### src/rtl/pipe_stage_skid_reg.sv
// Generic valid/ready pipeline stage with a 2-entry skid buffer.
// Optional perf counters under PIPE_STAGE_PERF_EN.
//
// Ports:
//   clock, reset (sync, active-high), flush (sync squash)
//   in_valid/in_ready/in_ctrl/in_data     upstream side
//   out_valid/out_ready/out_ctrl/out_data downstream side
//   stall_cnt, bubble_cnt                 only with PIPE_STAGE_PERF_EN
module pipe_stage_skid_reg #(
  parameter int CTRL_W = 3,
  parameter int DATA_W = 69,
  parameter int CNT_W  = 16
) (
  input  logic              clock,
  input  logic              reset,
  input  logic              flush,
  input  logic              in_valid,
  output logic              in_ready,
  input  logic [CTRL_W-1:0] in_ctrl,
  input  logic [DATA_W-1:0] in_data,
  output logic              out_valid,
  input  logic              out_ready,
  output logic [CTRL_W-1:0] out_ctrl,
  output logic [DATA_W-1:0] out_data
`ifdef PIPE_STAGE_PERF_EN
  ,
  output logic [CNT_W-1:0]  stall_cnt,
  output logic [CNT_W-1:0]  bubble_cnt
`endif
);

  typedef enum logic [1:0] {
    EMPTY = 2'd0,
    ONE   = 2'd1,
    FULL  = 2'd2
  } state_t;

  state_t state, state_n;

  logic [CTRL_W-1:0] main_ctrl, skid_ctrl;
  logic [DATA_W-1:0] main_data, skid_data;
  logic              in_ready_q;

  logic in_fire, out_fire;
  logic ld_main_in, ld_main_skid, ld_skid;

  assign in_ready  = in_ready_q;
  assign out_valid = (state != EMPTY);
  assign in_fire   = in_valid & in_ready_q;
  assign out_fire  = out_valid & out_ready;

  // Bubbles never carry control bits downstream.
  assign out_ctrl  = out_valid ? main_ctrl : {CTRL_W{1'b0}};
  assign out_data  = main_data;

  always_comb begin
    state_n      = state;
    ld_main_in   = 1'b0;
    ld_main_skid = 1'b0;
    ld_skid      = 1'b0;
    unique case (state)
      EMPTY: begin
        if (in_fire) begin
          state_n    = ONE;
          ld_main_in = 1'b1;
        end
      end
      ONE: begin
        if (in_fire & out_fire) begin
          ld_main_in = 1'b1;
        end else if (in_fire) begin
          state_n = FULL;
          ld_skid = 1'b1;
        end else if (out_fire) begin
          state_n = EMPTY;
        end
      end
      FULL: begin
        if (out_fire) begin
          state_n      = ONE;
          ld_main_skid = 1'b1;
        end
      end
      default: state_n = EMPTY;
    endcase
    // Squash wins over any transfer; payload regs just hold.
    if (flush) begin
      state_n      = EMPTY;
      ld_main_in   = 1'b0;
      ld_main_skid = 1'b0;
      ld_skid      = 1'b0;
    end
  end

  always_ff @(posedge clock) begin
    if (reset) begin
      state      <= EMPTY;
      in_ready_q <= 1'b1;
    end else begin
      state      <= state_n;
      in_ready_q <= (state_n != FULL);
    end
  end

  always_ff @(posedge clock) begin
    if (reset) begin
      main_ctrl <= '0;
      main_data <= '0;
      skid_ctrl <= '0;
      skid_data <= '0;
    end else begin
      if (ld_main_in) begin
        main_ctrl <= in_ctrl;
        main_data <= in_data;
      end else if (ld_main_skid) begin
        main_ctrl <= skid_ctrl;
        main_data <= skid_data;
      end
      if (ld_skid) begin
        skid_ctrl <= in_ctrl;
        skid_data <= in_data;
      end
    end
  end

`ifdef PIPE_STAGE_PERF_EN
  always_ff @(posedge clock) begin
    if (reset) begin
      stall_cnt  <= '0;
      bubble_cnt <= '0;
    end else begin
      if (out_valid & ~out_ready & ~&stall_cnt)
        stall_cnt <= stall_cnt + 1'b1;
      if (~out_valid & ~&bubble_cnt)
        bubble_cnt <= bubble_cnt + 1'b1;
    end
  end
`else
  logic [CNT_W-1:0] unused_cnt_w;
  assign unused_cnt_w = '0;
`endif

endmodule
### config.mk
export PLATFORM = asap7
export DESIGN_NAME = pipe_stage_skid_reg
export DESIGN_NICKNAME = d
export VERILOG_FILES = /design/src/rtl/pipe_stage_skid_reg.sv
export SDC_FILE = /design/constraint.sdc
export NUM_CORES = 1
export LEC_CHECK = 0
export BUFFER_PORTS_ARGS = -buffer_cell BUFx2_ASAP7_75t_R
export CORE_MARGIN = 1
export CORE_UTILIZATION = 40
export CORNER = TC
export DETAILED_ROUTE_END_ITERATION = 10
export GPL_TIMING_DRIVEN = 0
export SETUP_SLACK_MARGIN = 15.0
export SYNTH_ARGS = -nofsm -noshare
export SYNTH_HDL_FRONTEND = slang
export SYNTH_SLANG_ARGS = --single-unit
### constraint.sdc
# times in ps, capacitances in fF
create_clock -name clock -period 290 [get_ports clock]
set_input_delay 29 -clock clock [delete_from_list [all_inputs] [get_ports clock]]
set_output_delay 29 -clock clock [all_outputs]
set_load 10 [all_outputs]
=== Word-level counts from Yosys, hierarchy flattened ===
Index checks and enable logic that the tools add are counted.

* Bits in registers: 147
* Bits in latches: 0
* Memory bits (writable): 0
* Memory bits (read-only): 0
* Input port bits: 77
* Logic and storage cells: 37
* Memories kept: 0

* Add/subtract/negate cells: 0
* Multiply operators: 0
* Div/mod/pow operators: 0
* Magnitude comparators: 0
* Eq/ne operators: 3
* Shift-type cells: 0
* Multiplexer cells: 22
* Bitwise gates (word level): 3
* Reduce and logical (&&, ||, !) cells: 3

{| class="wikitable"
|+ Operator list
! kind !! count
|-
| 2-to-1 mux 69 bit || 2
|-
| 2-to-1 mux 2 bit || 6
|-
| 2-to-1 mux 1 bit || 9
|-
| 2-to-1 mux 3 bit || 3
|-
| one-hot mux 2 bit (3 select lines) || 1
|-
| nonzero test 2 bit || 2
|-
| bitwise AND 1 bit || 3
|-
| == test 2 x 1 -> 1 bit, second input constant || 1
|-
| == test 2 bit, second input constant || 1
|-
| logical NOT 2 bit || 1
|-
| inequality test 2 bit, second input constant || 1
|-
| one-hot mux 1 bit (2 select lines) || 1
|}

=== Logic depth before layout (Yosys ltp) ===
Gate-level depths: netlist (run 1).

* Word-level depth: 8
* Depth in mapped cells: 6
* Mapped depth without buffers: 4

=== Worst setup path before layout (run 1) ===
Ideal clock, no wire load.

* Path type: register to register
* Start point: register in_ready_q, in the netlist in_ready
* End point: register main_ctrl[0]
* Library setup time: 5.8 ps
* Arrival: 260.0 ps
* Required time: 284.2 ps
* Slack: 24.2 ps
* Cell stages (with the launch flop): 6
* Clock period less this slack: 265.8 ps
* Path through: DFFHQNx1 -> INVx1 -> AND5x2 -> NOR2x1 -> BUFx3 -> AO21x1

* Longest elaborated chain between the ends: 6

{| class="wikitable"
|+ RTL lines
! element !! RTL line !! text
|-
| start: declaration || 42 || <nowiki>logic in_ready_q;</nowiki>
|-
| start signal: assignment || 101 || <nowiki>in_ready_q <= (state_n != FULL);</nowiki>
|-
| bitwise AND 1 bit (*) || 49 || <nowiki>assign in_fire = in_valid & in_ready_q;</nowiki>
|-
| bitwise AND 1 bit || 69 || <nowiki>if (in_fire & out_fire) begin</nowiki>
|-
| 2-to-1 mux 1 bit || 69 ||
|-
| one-hot mux 1 bit (2 select lines) (*) || 61 || <nowiki>unique case (state)</nowiki>
|-
| 2-to-1 mux 1 bit (*) || 87 || <nowiki>if (flush) begin</nowiki>
|-
| 2-to-1 mux 3 bit / nonzero test 2 bit (equally long branches) || -- ||
|-
| end signal: assignment || 113 || <nowiki>main_ctrl <= in_ctrl;</nowiki>
|-
| end signal: assignment || 116 || <nowiki>main_ctrl <= skid_ctrl;</nowiki>
|-
| end: declaration || 40 || <nowiki>logic [CTRL_W-1:0] main_ctrl, skid_ctrl;</nowiki>
|}

Mark *: on every way between the ends. The rest lies on a longest branch, timed or not.
A chain may end at the register's enable or synchronous reset.

=== Final worst setup path (run 1) ===
* Start point: register state[0]
* End point: register skid_data[66]

* Longest elaborated chain between the ends: 6

{| class="wikitable"
|+ RTL lines
! element !! RTL line !! text
|-
| start: declaration || 38 || <nowiki>state_t state, state_n;</nowiki>
|-
| start signal: assignment || 100 || <nowiki>state <= state_n;</nowiki>
|-
| nonzero test 2 bit || 48 || <nowiki>assign out_valid = (state != EMPTY);</nowiki>
|-
| bitwise AND 1 bit || 50 || <nowiki>assign out_fire = out_valid & out_ready;</nowiki>
|-
| bitwise AND 1 bit || 69 ||
|-
| 2-to-1 mux 1 bit || 69 ||
|-
| 2-to-1 mux 1 bit (*) || 61 ||
|-
| 2-to-1 mux 1 bit (*) || 87 ||
|-
| end signal: assignment || 121 || <nowiki>skid_data <= in_data;</nowiki>
|-
| end: declaration || 41 || <nowiki>logic [DATA_W-1:0] main_data, skid_data;</nowiki>
|}

Marks and branches as above.

==> qor.yml, run 1 <==
num_vias: 7933
hold_depth: 4
crit_required_ps: 360
cts_root_buf: "BUFx4"
clockBufferDepth: 2
r2r_end: "skid_data[66]$_SDFFE_PP0P_"
rsz0062_at_grt: "yes"
setup_tns_ps: 0
syn_area_um2: 96.2
start_util: 0.405
final_cell_mix: "BUFx2, DFFHQNx1, INVx1"
netlist_instances: 743
die-area_um2: 306
portBuffers: 150
grt_pass1_wl_um: 3640
mappedNetlistNets: 820
path_buf_inv: 2
clkSinkCount: 147
synth.distinct_cells: 20
min_path_type: "input port to flip-flop"
status: "finished, final reports clean"
drt_iter0_markers: 171
rr_worst_depth: 6
fillerInstances: 1306
synth_seq_area_share: 0.446
core_um2: 238
crit_slowest_cell: "DFFHQNx2"
placed_area_um2: 110
min_from: "in_data[58]"
antenna_cells: 0
drc: 0
drt_wl_total_um: 2300
std_cell_rows: 57
grt_pass1_vias: 7562
setup_viol: 0
start_kind: "flip-flop"
drtPass1Iterations: 4
ir_drop_mv: 3.69
final_common_cell: "BUFx2"
nNetsFinal: 1148
cellLeakagePower_nw: 132
max_cap_viol_count: 0
end_kind: "flip-flop"
rrSetupSlack_ps: 18
grt_use_total: 0.0914
layout_setup_ws_ps: 18.0
ant_nets: 0
max_stage_delay_ps: 67
critPathKind: "flip-flop to flip-flop"
min_to: "skid_data[58]$_SDFFE_PP0P_"
finalCritPeriodShare: 0.938
grt_max_degree: 17
cp_cell_sequence: "OR2x2 -> OR5x1 -> BUFx3 -> BUFx4f -> NAND2x1 -> OA211x2"
fmax_ghz: 3.68
drt-wirelength-per-cell_um: 1.92
ys_seq_elements: 147
period_minus_slack_ps: 272
drive_gt1_frac: 0.455
gp_congestion: 0.540
avgSynthCellArea_um2: 0.129
dp_hpwl_um: 1530
syn2layout_area_growth_pct: 34.0
post-place-ws_ps: -28.1
cts_max_level: 4
die_width_um: 17.5
cts_tree: "done"
final_max_slew_viol_count: 0
clk_latency_ps: 83
overflow: 0
cp_max_fo: 10
ioPinCount: 151
cts_made_buffers: 17
clk_pin_slew_worst_paths_ps: 17
tightestPinTransition_ps: 77.3
critPathTopFamily: "simple AND/OR/NAND/NOR gates"
fin_area_um2: 129
powerDensity_mw_per_mm2: 11300
worst_clock_skew_ps: 4.68
yosysWarnings: 1
hold_viol_final: 0
worstPathArrival_ps: 342
critPathLaunch: "state[0]$_SDFF_PP0_"
finalHoldWorstSlack_ps: 11.1
r2r-start: "state[0]$_SDFF_PP0_"
fp.dieH_um: 17.5
vias_per_cell: 6.62
slew_headroom: 0.758
==> synthesized netlist by cell type <==
| cell | count | area, um^2 |
|---|---|---|
| BUFx6f | 7 | 1.02 |
| OR5x1 | 1 | 0.117 |
| BUFx2 | 45 | 3.28 |
| INVx1 | 76 | 3.32 |
| OA21x2 | 1 | 0.102 |
| OAI21x1 | 72 | 8.40 |
| OR3x1 | 73 | 6.39 |
| AND3x1 | 72 | 6.30 |
| DFFHQNx1 | 147 | 42.9 |
| AND2x2 | 2 | 0.175 |
| AND5x2 | 1 | 0.292 |
| OR2x2 | 3 | 0.262 |
| OR4x1 | 1 | 0.102 |
| BUFx3 | 14 | 1.22 |
| NAND2x1 | 73 | 6.39 |
| XNOR2x2 | 1 | 0.160 |
| OA211x2 | 73 | 8.51 |
| AO21x1 | 73 | 6.39 |
| BUFx12f | 1 | 0.262 |
| NOR2x1 | 7 | 0.612 |
==> worst max-delay path by stage <==
stage | to | slack [ps] | cells past startpoint
after floorplan | main_ctrl[0]$_SDFFE_PP0P_ | 24 | 5
after global placement | out_data[58]$_SDFFE_PP0P_ | -28 | 5
after detailed placement | out_data[6]$_SDFFE_PP0P_ | -28 | 5
after CTS | out_data[58]$_SDFFE_PP0P_ | 12 | 6
after global routing | skid_data[65]$_SDFFE_PP0P_ | 11 | 6
final | skid_data[66]$_SDFFE_PP0P_ | 18 | 6
==> per-stage QoR <==
stage | cells | utilization | power, W
after floorplan | 743 | - | 0.000798
after global placement | 1007 | 0.465 | 0.000854
after detailed placement | 1007 | 0.465 | 0.000853
after CTS | 1190 | 0.536 | 0.00145
after global routing | 1198 | 0.542 | 0.00148
final | 1198 | 0.542 | 0.00145
==> cell families after synthesis <==
kind of cell | after synthesis | synth area share
compound gates | 219 | 0.243
simple gates | 233 | 0.215
buf+inv | 143 | 0.0948
xor+xnor | 1 | 0.00167
flops | 147 | 0.446
==> worst reg2reg max path, delay by kind of cell (launching register included) <==
kind            cells  stage delay (ps)
simple gates        3              104
buf+inv             2               61
compound gates      1               28
flops               1               67
==> layer usage <==
layer	global-route usage	wire length (um)
M2	0.211	944
M3	0.181	1090
M4	0.0258	170
M5	0.0288	95
M6	0	0
M7	0	0
==> state kept, by name, summed over array words and instances (netlist names) <==
name       count
state          2
skid_ctrl      3
in_ready       1
out_data      69
main_ctrl      3
skid_data     69
==> what timing repair did <==
action	4_1_cts	5_1_grt
endpoints found under the setup margin	123	145
setup buffers	1	5
hold buffers	150	0
gates cloned	0	4
endpoints found under the hold margin	147	0
resized for setup	14	20
==> report_power, final <==
part	leakage, nW	internal, W	switching (W)	total (W)
combinational	92.1	0.0000946	0.000130	0.000224
clock	7.50	0.000329	0.000252	0.000581
sequential	32.5	0.000630	0.0000150	0.000645
total	132	0.00105	0.000396	0.00145
==> area by class of cell <==
cell class	instances	area (um^2)	area share
Multi-Input combinational cell	454	44.5	0.345
Tap cell	114	3.32	0.0258
Clock inverter	9	1.01	0.00781
Inverter	76	3.32	0.0258
Buffer	66	6.58	0.0510
Sequential cell	147	42.9	0.333
Clock buffer	23	4.43	0.0344
Timing Repair Buffer	309	22.8	0.177
Power figures use the tool's default switching activity.
==> run 2, diff against run 1 <==
--- a/config.mk
+++ b/config.mk
@@ -11,6 +11,7 @@
 export CORNER = TC
 export DETAILED_ROUTE_END_ITERATION = 10
 export GPL_TIMING_DRIVEN = 0
+export PLACE_DENSITY = 0.72
 export SETUP_SLACK_MARGIN = 15.0
 export SYNTH_ARGS = -nofsm -noshare
 export SYNTH_HDL_FRONTEND = slang
==> run 2 against run 1 <==
Net effect:
- sequential power about the same
- worst setup slack improved by 6.4 ps
- fmax increased by 2.4%
- combinational power about the same
- critical path depth unchanged
- via count decreased by 0.66%
- sequential share of layout area increased by 0.27 points
- non-clock buffer count decreased by 3
- critical endpoint is now skid_data[0]$_SDFFE_PP0P_
==> qor.yml, run 2 (synthesis gave the netlist of run 1 again) <==
min_from: "reset"
critPathKind: "flip-flop to flip-flop"
grt_use_total: 0.0907  # -0.000717
die-area_um2: 306  # unchanged
num_vias: 7881  # -0.66%
end_kind: "flip-flop"
drt_iter0_markers: 171  # unchanged
slew_headroom: 0.763  # +0.00513
drive_gt1_frac: 0.452  # -0.00244
cts_tree: "done"
setup_viol: 0  # unchanged
p_comb_frac: 0.151  # -0.004
grt_max_degree: 17  # unchanged
ir_drop_mv: 4.92  # +33%
fmax_ghz: 3.76  # +2.4%
die_width_um: 17.5  # unchanged
start_util: 0.405  # unchanged
clk_pin_slew_worst_paths_ps: 15  # -2 ps
use_m4: 0.0314  # +0.00565
m3_usage: 0.180  # -0.000888
critPathLaunch: "state[0]$_SDFF_PP0_"
rsz0062_at_grt: "no"
worst_clock_skew_ps: 8.37  # +3.69 ps
drtPass1Iterations: 4  # unchanged
grt_pass1_vias: 7554  # -0.11%
worstPathArrival_ps: 334  # -8 ps
nNetsFinal: 1145  # -0.26%
cp_max_fo: 10  # unchanged
final_max_slew_viol_count: 0  # unchanged
vias_per_cell: 6.59  # -0.41%
fillerInstances: 1237  # -5.3%
use_m2: 0.208  # -0.00280
portBuffers: 150  # unchanged
powerDensity_mw_per_mm2: 11600  # +2.8%
drt-wirelength-per-cell_um: 1.90  # -0.88%
fp.dieH_um: 17.5  # unchanged
status: "finished, final reports clean"
p_switching_w: 0.000386  # -2.6%
dp_hpwl_um: 1510  # -1.3%
finalHoldWorstSlack_ps: 6.87  # -4.27 ps
clkPwrFrac: 0.412  # +0.011
hold_viol_final: 0  # unchanged
finalCritPeriodShare: 0.916  # -0.0221
antenna_cells: 0  # unchanged
crit_required_ps: 358  # about the same
period_minus_slack_ps: 266  # -6.40 ps
r2r-start: "state[0]$_SDFF_PP0_"
overflow: 0  # unchanged
fin_util: 0.538  # -0.00460
cts_made_buffers: 17  # unchanged
max_cap_viol_count: 0  # unchanged
start_kind: "flip-flop"
ant_nets: 0  # unchanged
syn2layout_area_growth_pct: 32.9
cellLeakagePower_nw: 129  # -2.5%
final_cell_mix: "BUFx2, DFFHQNx1, INVx1"
std_cell_rows: 57  # unchanged
grt_pass1_wl_um: 3610  # -0.66%
busiest_layer: "M2"
clockBufferDepth: 2  # unchanged
tightestPinTransition_ps: 75.7  # -1.64 ps
final_common_cell: "BUFx2"
drc: 0  # unchanged
gp_congestion: 0.544  # +0.63%
core_um2: 238  # unchanged
cts_root_buf: "BUFx4"
ioPinCount: 151  # unchanged
clk_latency_ps: 88  # +5 ps
p_sw_frac: 0.261  # -0.0122
clkSinkCount: 147  # unchanged
drt_wl_total_um: 2280  # -1.1%
pwr-share-seq: 0.437  # -0.008
cts_max_level: 4  # unchanged
internal_power_w: 0.00109  # +3.7%
min_path_type: "input port to flip-flop"
run 2: cell count changes in the layout (fill, tap and decap cells not counted), moves of 2 or more:
cell,delta
INVx5,-2
BUFx12f,-4
BUFx2,+2
BUFx3,+3
run 2: worst paths after layout:
| kind | to | slack, ps | cells after the start |
|---|---|---|---|
| min | out_data[47]$_SDFFE_PP0P_ | 7 | 4 |
| min reg2reg | out_data[64]$_SDFFE_PP0P_ | 69 | 2 |
| max reg2reg | skid_data[0]$_SDFFE_PP0P_ | 24 | 6 |
| max | skid_data[0]$_SDFFE_PP0P_ | 24 | 6 |
run 2: per-stage QoR:
stage               instances  setup TNS, ps  cell area (um^2)  setup slack (ps)  power (W)
floorplan                 743              0              96.2              24.2   0.000798
global placement         1007          -1894               110             -29.4   0.000852
detailed placement       1007          -1441               110             -23.6   0.000852
CTS                      1195              0               128              22.7    0.00148
global route             1195              0               128              15.3    0.00151
finish                   1195              0               128              24.4    0.00148
run 2: worst max-delay path, stage by stage (launching register included):
cell      delay (ps)
DFFHQNx1          61
OR2x2             34
OR5x1             51
BUFx6f            26
BUFx3             33
NAND2x1           15
OA211x2           28
run 2: cell type report:
cell class / instances / area (um^2) / share of cell area
inverters: 76 / 3.32 / 0.0260
plain buffers: 67 / 5.89 / 0.0461
flip-flops and latches: 147 / 42.9 / 0.335
well taps: 114 / 3.32 / 0.0260
repair buffers: 305 / 22.3 / 0.175
multi-input cells: 454 / 44.5 / 0.348
clock buffers: 27 / 5.18 / 0.0405
clock inverters: 5 / 0.365 / 0.00285
run 2: power groups by stage:
stage | registers [W] | clock network [W] | logic, W
after floorplan | 0.000663 | 0 | 0.000135
after global placement | 0.000665 | 0 | 0.000188
after detailed placement | 0.000665 | 0 | 0.000188
after CTS | 0.000646 | 0.000612 | 0.000224
after global routing | 0.000645 | 0.000632 | 0.000232
final | 0.000645 | 0.000610 | 0.000223
run 2: repair_timing:
item	CTS	global route
hold endpoints to repair	147	0
gates resized for setup	11	1
hold buffers	150	0
setup buffers	5	0
endpoints found under the setup margin	74	1
pin swaps	2	0
cloned	1	0
run 2: per-layer routing:
| metal | vias to the layer above | wire (um) |
|---|---|---|
| M4 | 89 | 213 |
| M3 | 458 | 1110 |
| M1 | 3193 | - |
| M5 | 0 | 70 |
| M6 | 0 | 0 |
| M7 | - | 0 |
| M2 | 4141 | 882 |
